==> src/rtl/button_debounce_pkg.sv <==
// Shared constants for the push-button debouncer: FSM encodings and debounce lengths.
package button_debounce_pkg;

  localparam logic [1:0] ST_IDLE         = 2'd0;
  localparam logic [1:0] ST_PRESS_WAIT   = 2'd1;
  localparam logic [1:0] ST_HELD         = 2'd2;
  localparam logic [1:0] ST_RELEASE_WAIT = 2'd3;

  typedef enum logic [1:0] {
    IDLE         = ST_IDLE,
    PRESS_WAIT   = ST_PRESS_WAIT,
    HELD         = ST_HELD,
    RELEASE_WAIT = ST_RELEASE_WAIT
  } state_t;

  localparam int DEBOUNCE_CYCLES_DEF = 50000;
  localparam int DEBOUNCE_CYCLES_SIM = 4;

endpackage

==> src/rtl/sync_2ff.sv <==
// Two-flop synchronizer for asynchronous inputs; clears to 0 on reset.
module sync_2ff #(
  parameter int WIDTH = 1
) (
  input  logic             clk,
  input  logic             reset_n,
  input  logic [WIDTH-1:0] d,
  output logic [WIDTH-1:0] q
);

  logic [WIDTH-1:0] meta;

  always_ff @(posedge clk or negedge reset_n) begin
    if (!reset_n) begin
      meta <= '0;
      q    <= '0;
    end else begin
      meta <= d;
      q    <= meta;
    end
  end

endmodule

==> src/rtl/button_debounce.sv <==
// Push-button debouncer: synchronized input, stable-count FSM, registered level and edge pulses.
module button_debounce
  import button_debounce_pkg::*;
#(
  parameter int CNT_WIDTH       = 16,
  parameter int DEBOUNCE_CYCLES = DEBOUNCE_CYCLES_DEF
) (
  input  logic clk,
  input  logic reset_n,
  input  logic btn_in,
  output logic btn_level,
  output logic press_pulse,
  output logic release_pulse
);

  localparam logic [CNT_WIDTH-1:0] LAST = CNT_WIDTH'(DEBOUNCE_CYCLES - 1);

  logic                 btn_sync;
  state_t               state;
  logic [CNT_WIDTH-1:0] cnt;

  sync_2ff #(.WIDTH(1)) u_sync (
    .clk     (clk),
    .reset_n (reset_n),
    .d       (btn_in),
    .q       (btn_sync)
  );

  // Counter stops at LAST and is cleared on WAIT entry, so it never wraps.
  always_ff @(posedge clk or negedge reset_n) begin
    if (!reset_n) begin
      state         <= IDLE;
      cnt           <= '0;
      btn_level     <= 1'b0;
      press_pulse   <= 1'b0;
      release_pulse <= 1'b0;
    end else begin
      press_pulse   <= 1'b0;
      release_pulse <= 1'b0;
      case (state)
        IDLE: begin
          if (btn_sync) begin
            state <= PRESS_WAIT;
            cnt   <= '0;
          end
        end
        PRESS_WAIT: begin
          if (!btn_sync) begin
            state <= IDLE;
          end else if (cnt == LAST) begin
            state       <= HELD;
            btn_level   <= 1'b1;
            press_pulse <= 1'b1;
          end else begin
            cnt <= cnt + 1'b1;
          end
        end
        HELD: begin
          if (!btn_sync) begin
            state <= RELEASE_WAIT;
            cnt   <= '0;
          end
        end
        RELEASE_WAIT: begin
          if (btn_sync) begin
            state <= HELD;
          end else if (cnt == LAST) begin
            state         <= IDLE;
            btn_level     <= 1'b0;
            release_pulse <= 1'b1;
          end else begin
            cnt <= cnt + 1'b1;
          end
        end
        default: state <= IDLE;
      endcase
    end
  end

endmodule
==> config.mk <==
export PLATFORM = asap7
export DESIGN_NAME = button_debounce
export DESIGN_NICKNAME = d
export VERILOG_FILES = /design/src/rtl/button_debounce_pkg.sv /design/src/rtl/sync_2ff.sv /design/src/rtl/button_debounce.sv
export SDC_FILE = /design/constraint.sdc
export NUM_CORES = 1
export LEC_CHECK = 0
export BUFFER_PORTS_ARGS = -buffer_cell BUFx2_ASAP7_75t_R
export CAP_MARGIN = 20
export CORE_MARGIN = 1
export CORE_UTILIZATION = 54
export CORNER = TC
export DETAILED_ROUTE_END_ITERATION = 10
export PLACE_DENSITY = 0.77
export SETUP_SLACK_MARGIN = 10.0
export SLEW_MARGIN = 15
export SYNTH_ARGS = -nofsm -noshare
export SYNTH_HDL_FRONTEND = slang
export SYNTH_SLANG_ARGS = --single-unit
==> constraint.sdc <==
# times in ps, capacitances in fF
create_clock -name clk -period 310 [get_ports clk]
set_clock_uncertainty 20 [all_clocks]
set_input_delay 46.5 -clock clk [delete_from_list [all_inputs] [get_ports clk]]
set_output_delay 46.5 -clock clk [all_outputs]
set_load 3 [all_outputs]
==> results of run 1 <==
==> flip-flops by register name, indices dropped and copies added, names as in the netlist <==
register and flops:
btn_level 1, cnt 16, press_pulse 1, release_pulse 1
state 2, u_sync.meta 1, u_sync.q 1
==> synthesized netlist by cell type, drive strengths merged, types with 3 or more instances <==
library cell	count
OR4	4
DFFASRHQN	23
INV	25
AND4	4
OR3	11
AO21	8
NAND2	8
BUF	4
AND3	8
AND2	3
OR2	5
NOR2	11
OAI21	3
OR5	5
XOR2	3
==> final timing paths <==
check / from / endpoint / slack, ps / cells after the start
worst min-delay path: reset_n / release_pulse / 1 / 2
worst min register to register: u_sync.meta / u_sync.q / 29 / 1
max in group asynchronous: reset_n / u_sync.meta / 242 / 2
worst max-delay path: cnt[2] / cnt[12] / -3 / 6
min in group clk: btn_in / u_sync.meta / 7 / 3
worst max register to register: cnt[2] / cnt[12] / -3 / 6
==> final cells by class <==
class	instances	area [um^2]
fillers	174	9.01
multi-input cells	85	8.89
flip-flops and latches	23	8.72
repair buffers	35	3.13
well taps	42	1.22
inverters	25	1.09
tie cells	23	1.01
clock buffers	4	0.292
==> power breakdown <==
part	switching [W]	internal, W
Combinational	0.0000191	0.0000164
Clock	0.0000252	0.0000132
Sequential	0.00000279	0.0000595
Total	0.0000471	0.0000892
==> kinds of logic after synthesis <==
kind of cell	synth area share (%)
DFF	45.4
and+or+nand+nor	31.6
AOI/OAI and AO/OA	11.3
xor gates and xnor gates	3.34
other	0.228
buffers and inverters	8.12
==> what timing repair did <==
item	4_1_cts	5_1_grt
resized for setup	2	0
pin swaps	7	3
setup endpoints to repair	20	17
hold endpoints to repair	24	0
hold buffers	3	0
setup buffers	4	1
gates cloned	0	1
==> critical path, cell delays in order, from the launching register on <==
cell and delay [ps]:
DFFASRHQNx1 68, OR4x1 52, OR5x1 48, OA31x2 34, BUFx4f 28, NAND3x1 16, AND3x2 29
==> through the flow <==
step / instance area [um^2] / setup TNS (ps) / std cells / hold WS (ps) / util (%)
after floorplan: 20.2 / -398 / 160 / 5.34 / -
after global placement: 23.3 / -191 / 224 / 28.2 / 69.7
after detailed placement: 23.3 / -269 / 224 / 29.6 / 69.7
after CTS: 24.2 / 0 / 235 / 2.00 / 72.5
after global routing: 24.4 / -15.6 / 237 / 2.10 / 73.0
final: 24.4 / -3.00 / 237 / 1.27 / 73.0
==> metal layers <==
metal	up-vias	share of wire (%)	GRT usage, %
M3	90	52	15.1
M1	554	-	-
M7	-	0	0
M6	0	0	0
M4	8	7.8	1.57
M2	773	38	16.3
M5	0	1.8	1.98
==> impl_metrics.json, run 1 <==
{
  "dp.final_hpwl_um": 246,
  "power.density_nw_per_um2": 5590,
  "cts_root_buffer": "BUFx2",
  "synthTopCellsByArea": "DFFASRHQNx1 (45%), INVx1 (5.7%), NOR2x1 (5.0%)",
  "hold_viol": 0,
  "drcViolationCount": 0,
  "fin_nets": 199,
  "final_cell_mix": "INVx1 (25), DFFASRHQNx1 (23), TIEHIx1 (23)",
  "async_reset_ff_share_pct": 100,
  "design.die.area_um2": 63.4,
  "setup_viol": 2,
  "crit_type": "reg -> reg",
  "ys_seq_elements": 23,
  "insertion_delay_ps": 48,
  "fmax_mhz": 3200,
  "clock_path_buffers": 2,
  "slew_violations": 0,
  "clock-sinks": 23,
  "drt_first_iter_violations": 46,
  "htreeDepth": 1,
  "fin_ws_ps": -2.71,
  "wl_per_cell_um": 1.41,
  "vdd_drop_max_uv": 4410,
  "status": "finished, violations left",
  "worst_slew_pin_slew_ps": 100,
  "end_kind": "flip-flop",
  "dr_wl_m3_um": 175,
  "rows": 21,
  "drtAntennaViolNets": 0,
  "cts_tree": "done",
  "die-width_um": 7.97,
  "grt_max_degree": 24,
  "required_ps": 322,
  "pin_count": 6,
  "grt.overflow.total": 0,
  "grt_pass1_wl_um": 568,
  "syn_area_um2": 19.2,
  "numCtsBuffers": 3,
  "synthToLayoutAreaGrowth_pct": 26.8,
  "ys.flop_type": "DFFASRHQNx1",
  "core_um2": 33.4,
  "yosysSeqAreaShare_pct": 45.4,
  "drt_first_pass_iters": 3,
  "slew-limit-headroom_pct": 68.7,
  "yosysWarnings": 1,
  "start_kind": "flip-flop",
  "ys_types": 30,
  "power.total_w": 0.000136,
  "syn_avg_cell_area_um2": 0.139,
  "via_per_inst": 6.01,
  "m2_length_um": 127,
  "gr-usage-all-layers_pct": 7.16,
  "rsz0062_at_grt": "true",
  "clkTransAtPathRegs_ps": 37,
  "layout_commonest_cell": "INVx1",
  "wl_m4_um": 26,
  "fin_crit_ps": 313,
  "vias": 1425,
  "fin_crit_sh_pct": 101,
  "start_util_pct": 57.6,
  "diodes": 0,
  "place_ws_ps": -21.8,
  "synth_top_area_share_pct": 45.4,
  "crit_arrival_ps": 325,
  "grt_pass1_vias": 1284,
  "drive_above_1_share_pct": 30.8,
  "place_congestion": 0.513,
  "cap_viol_max_count": 0,
  "portBuffers": 5,
  "routed_wl_um": 335,
  "synthCells": 138,
  "violations": "setup timing",
  "die-height_um": 7.97,
  "critPathMaxFanout": 7,
  "yosysTopAreaCell": "DFFASRHQNx1",
  "p_leak_nw": 18.7,
  "hold_class": "in -> async"
}
No activity file was read; power rests on OpenSTA's default activity.
==> run 2, diff against run 1 <==
--- a/config.mk
+++ b/config.mk
@@ -8,10 +8,10 @@
 export BUFFER_PORTS_ARGS = -buffer_cell BUFx2_ASAP7_75t_R
 export CAP_MARGIN = 20
 export CORE_MARGIN = 1
-export CORE_UTILIZATION = 54
+export CORE_UTILIZATION = 40
 export CORNER = TC
 export DETAILED_ROUTE_END_ITERATION = 10
-export PLACE_DENSITY = 0.77
+export PLACE_DENSITY = 0.61
 export SETUP_SLACK_MARGIN = 10.0
 export SLEW_MARGIN = 15
 export SYNTH_ARGS = -nofsm -noshare
==> constraint.sdc (replaced) <==
# times in ps, capacitances in fF
create_clock -name clk -period 272 [get_ports clk]
set_clock_uncertainty 20 [all_clocks]
set_input_delay 40.8 -clock clk [delete_from_list [all_inputs] [get_ports clk]]
set_output_delay 40.8 -clock clk [all_outputs]
set_load 3 [all_outputs]
==> run 2 against run 1 <==
Against the previous run: the flow still finishes with violations (setup timing); final area up 5.0%; die area up 26%; sequential power up 13%; clock power up 22%; final cell count up 8.4%; via count up 2.0%; combinational power up 19%; clock-buffer cell count down 1; largest cell class unchanged; largest power group unchanged.
==> impl_metrics.json, run 2 (synthesis gave the netlist of run 1 again) <==
{
  "final_cell_mix": "BUFx3 (34), INVx1 (25), DFFASRHQNx1 (23), TIEHIx1 (23), BUFx2 (13)",
  "largest_register_ff_count": 16,
  "layout_commonest_cell": "BUFx3",
  "internal-power_w": 0.000101,
  "drcViolationCount": 0,
  "cts_root_buffer": "BUFx2",
  "die-width_um": 8.93,
  "clkPwrFrac_pct": 29.3,
  "fin_crit_ps": 309,
  "place_ws_ps": -38.0,
  "insertion_delay_ps": 51,
  "m3_usage_pct": 13.5,
  "fmax_mhz": 3230,
  "whs_ps": 5.86,
  "power.total_w": 0.000160,
  "fin_nets": 211,
  "violations": "setup timing",
  "routed_wl_um": 359,
  "numCtsBuffers": 3,
  "final_util_pct": 55.3,
  "drt_first_pass_iters": 2,
  "drive_above_1_share_pct": 34.8,
  "design.die.area_um2": 79.8,
  "hold_viol": 0,
  "end_kind": "flip-flop",
  "reg.largest.list": "cnt x16, state x2",
  "drt_first_iter_violations": 19,
  "clkTransAtPathRegs_ps": 43,
  "path_cells": "OR4x1 -> OR5x1 -> OA31x2 -> BUFx6f -> NAND2x2 -> AND3x2",
  "vdd_drop_max_uv": 1910,
  "status": "finished, violations left",
  "grt.overflow.total": 0,
  "grt_max_degree": 24,
  "combPwrFrac_pct": 26.4,
  "crit_type": "reg -> reg",
  "r2r_cells": 6,
  "top_usage_layer": "M3",
  "slowest_stage": "DFFASRHQNx1",
  "rows": 25,
  "start_kind": "flip-flop",
  "nFillCells": 266,
  "global_route.usage.m2_pct": 12.5,
  "vias": 1454,
  "fin_crit_sh_pct": 114,
  "crit_arrival_ps": 326,
  "gr-usage-all-layers_pct": 6.09,
  "p_sw_w": 0.0000581,
  "fin_ws_ps": -37.2,
  "cts_tree": "done",
  "r2r_slack_ps": -37,
  "diodes": 0,
  "grt_pass1_vias": 1405,
  "m4_usage_pct": 1.26,
  "r2r_start": "cnt[3]",
  "power.density_nw_per_um2": 6230,
  "cap_viol_max_count": 0,
  "swShare_pct": 36.4,
  "slew-limit-headroom_pct": 68.9,
  "pin_count": 6,
  "clock-sinks": 23,
  "synthToLayoutAreaGrowth_pct": 33.2,
  "required_ps": 289,
  "place_congestion": 0.530,
  "grt_pass1_wl_um": 605,
  "clock_path_buffers": 2,
  "p_leak_nw": 20.9,
  "critPathMaxFanout": 9,
  "p_seq_share_pct": 44.3,
  "largest_register": "cnt",
  "max_stage_delay_ps": 69,
  "wl_per_cell_um": 1.40,
  "start_util_pct": 41.5,
  "setup_viol": 20,
  "via_per_inst": 5.66,
  "dp.final_hpwl_um": 272,
  "hold_class": "in -> async",
  "worst_slew_pin_slew_ps": 99.4,
  "rsz0062_at_grt": "true",
  "htreeDepth": 1,
  "core_um2": 46.3,
  "portBuffers": 5,
  "drtAntennaViolNets": 0,
  "die-height_um": 8.93,
  "slew_violations": 0,
  "reg2reg_to": "cnt[12]",
  "crit_path_start": "cnt[3]"
}
[run 2: cell count changes in the layout (fill, tap and decap cells not counted), sizes merged]
cell / previous run / this run
INV: 25 / 26
BUF: 39 / 50
[run 2: what timing repair did]
action                     4_1_cts  5_1_grt
setup buffers                    3        2
hold buffers                     5        0
resized for setup                1        0
hold endpoints to repair        24        0
setup endpoints to repair       21       21
pin swaps                       12        3
[run 2: layout make-up]
class	instances	area [um^2]	share of cell area, %
Multi-Input combinational cell	85	8.89	34.8
Sequential cell	23	8.72	34.1
Timing Repair Buffer	47	4.11	16.1
Tap cell	50	1.46	5.70
Inverter	25	1.09	4.27
Tie cell	23	1.01	3.93
Clock buffer	3	0.219	0.855
Clock inverter	1	0.0875	0.342
[run 2: worst max path at each step]
stage	slack (ps)	to	depth (start not counted)
after floorplan	-74	cnt[10]	7
after global placement	-37	cnt[12]	6
after detailed placement	-38	cnt[12]	6
after CTS	-36	cnt[5]	7
after global routing	-44	cnt[12]	6
final	-37	cnt[12]	6
[run 2: stage by stage]
step / cell area, um^2 / TNS [ps] / instances
after floorplan: 20.2 / -1172 / 160
after global placement: 24.5 / -576 / 243
after detailed placement: 24.5 / -613 / 243
after CTS: 25.4 / -565 / 255
after global routing: 25.6 / -719 / 257
final: 25.6 / -583 / 257
[run 2: power groups by stage]
| stage | clock network (W) | registers (W) | logic (W) |
|---|---|---|---|
| after floorplan | 0 | 0.0000772 | 0.0000204 |
| after global routing | 0.0000505 | 0.0000711 | 0.0000447 |
| after global placement | 0 | 0.0000732 | 0.0000370 |
| final | 0.0000467 | 0.0000707 | 0.0000421 |
| after detailed placement | 0 | 0.0000732 | 0.0000376 |
| after CTS | 0.0000475 | 0.0000709 | 0.0000394 |
[run 2: critical path: cells and delay by family, from the launching register on]
family | cells | cell delay (ps)
flops | 1 | 69
buf+inv | 1 | 24
simple gates | 4 | 150
compound gates | 1 | 31
[run 2: per-layer routing]
metal  part of all wire (%)  routed length [um]  vias up
M1                        -                   -      578
M2                       37                 132      806
M7                        0                   0        -
M3                       54                 194       61
M6                        0                   0        0
M5                      1.9                   7        0
M4                      7.0                  25        9
==> run 3, diff against run 2 <==
--- a/config.mk
+++ b/config.mk
@@ -12,7 +12,6 @@
 export CORNER = TC
 export DETAILED_ROUTE_END_ITERATION = 10
 export PLACE_DENSITY = 0.61
-export SETUP_SLACK_MARGIN = 10.0
 export SLEW_MARGIN = 15
 export SYNTH_ARGS = -nofsm -noshare
 export SYNTH_HDL_FRONTEND = slang
==> run 3 against run 2 <==
Against the previous run: the flow still finishes with violations (setup timing); clock-buffer cell count unchanged; setup slack unchanged; maximum frequency unchanged; flip-flop and latch count unchanged; via count unchanged; critical path type unchanged; largest power group unchanged.
==> impl_metrics.json, run 3 (synthesis gave the netlist of run 1 again) <==
{
  "gr-usage-all-layers_pct": 6.09,
  "critPathMaxFanout": 9,
  "setup_viol": 20,
  "drive_above_1_share_pct": 34.8,
  "fin_ws_ps": -37.2,
  "clkTransAtPathRegs_ps": 43,
  "final_cell_mix": "BUFx3 (34), INVx1 (25), DFFASRHQNx1 (23), TIEHIx1 (23), BUFx2 (13)",
  "hold_class": "in -> async",
  "nFillCells": 266,
  "fin_nets": 211,
  "die-width_um": 8.93,
  "routed_wl_um": 359,
  "cap_viol_max_count": 0,
  "vias": 1454,
  "grt_pass1_vias": 1405,
  "end_kind": "flip-flop",
  "design.die.area_um2": 79.8,
  "insertion_delay_ps": 51,
  "largest_register_ff_count": 16,
  "pin_count": 6,
  "required_ps": 289,
  "via_per_inst": 5.66,
  "crit_arrival_ps": 326,
  "die-height_um": 8.93,
  "crit_type": "reg -> reg",
  "drtAntennaViolNets": 0,
  "rsz0062_at_grt": "true",
  "dp.final_hpwl_um": 272,
  "clock-sinks": 23,
  "hold_viol": 0,
  "place_congestion": 0.530,
  "rows": 25,
  "status": "finished, violations left",
  "whs_ps": 5.86,
  "drt_first_iter_violations": 19,
  "diodes": 0,
  "drt_first_pass_iters": 2,
  "grt_pass1_wl_um": 605,
  "layout_commonest_cell": "BUFx3",
  "cts_tree": "done",
  "clock_path_buffers": 2,
  "synthToLayoutAreaGrowth_pct": 33.2,
  "largest_register": "cnt",
  "p_leak_nw": 20.9,
  "grt_max_degree": 24,
  "core_um2": 46.3,
  "power.density_nw_per_um2": 6230,
  "m2_length_um": 132,
  "portBuffers": 5,
  "htreeDepth": 1,
  "start_util_pct": 41.5,
  "dr_wl_m3_um": 194,
  "fin_crit_sh_pct": 114,
  "start_kind": "flip-flop",
  "wl_per_cell_um": 1.40,
  "numCtsBuffers": 3,
  "reg.largest.list": "cnt x16, state x2",
  "drcViolationCount": 0,
  "power.total_w": 0.000160,
  "fin_setup_tns_ps": -583,
  "cts_root_buffer": "BUFx2",
  "slew_violations": 0,
  "fmax_mhz": 3230,
  "worst_slew_pin_slew_ps": 99.4,
  "violations": "setup timing",
  "slew-limit-headroom_pct": 68.9,
  "grt.overflow.total": 0,
  "fin_crit_ps": 309,
  "wl_m4_um": 25,
  "vdd_drop_max_uv": 1910
}
-- run 3: critical path, stage by stage, from the launching register on --
cell         delay, ps
DFFASRHQNx1         69
OR4x1               50
OR5x1               48
OA31x2              31
BUFx6f              24
NAND2x2             21
AND3x2              32
-- run 3: worst paths after layout --
kind | start | end | slack, ps | depth (start not counted)
setup reg to reg | cnt[3] | cnt[12] | -37 | 6
hold reg to reg | u_sync.meta | u_sync.q | 27 | 1
min in group clk | btn_in | u_sync.meta | 13 | 4
hold / removal | reset_n | cnt[11] | 6 | 3
setup / recovery | cnt[3] | cnt[12] | -37 | 6
max in group asynchronous | reset_n | cnt[3] | 198 | 3
-- run 3: layer usage --
layer / global-route usage, % / share of wire (%) / up-vias
M7: 0 / 0 / -
M6: 0 / 0 / 0
M5: 2.09 / 1.9 / 0
M4: 1.26 / 7.0 / 9
M3: 13.5 / 54 / 61
M2: 12.5 / 37 / 806
M1: - / - / 578
-- run 3: layout make-up --
cell class              count  area [um^2]  area share, %
multi-input cells          85         8.89           34.8
flip-flops and latches     23         8.72           34.1
repair buffers             47         4.11           16.1
well taps                  50         1.46           5.70
inverters                  25         1.09           4.27
tie cells                  23         1.01           3.93
clock buffers               3        0.219          0.855
clock inverters             1       0.0875          0.342
-- run 3: per-stage QoR --
| step | instance area (um^2) | setup slack, ps | cells | util [%] |
|---|---|---|---|---|
| after global routing | 25.6 | -43.6 | 257 | 55.3 |
| after global placement | 24.5 | -36.7 | 243 | 52.8 |
| after detailed placement | 24.5 | -38.0 | 243 | 52.8 |
| after floorplan | 20.2 | -73.6 | 160 | - |
| final | 25.6 | -37.2 | 257 | 55.3 |
| after CTS | 25.4 | -35.8 | 255 | 54.9 |
-- run 3: what timing repair did --
item / 4_1_cts / 5_1_grt
pin swaps: 12 / 3
endpoints found under the hold margin: 24 / 0
endpoints found under the setup margin: 21 / 21
hold buffers: 5 / 0
resized for setup: 1 / 0
setup buffers: 3 / 2
-- run 3: power breakdown --
part           switching, W  internal [W]
Clock             0.0000334     0.0000133
Sequential       0.00000299     0.0000677
Combinational     0.0000217     0.0000204
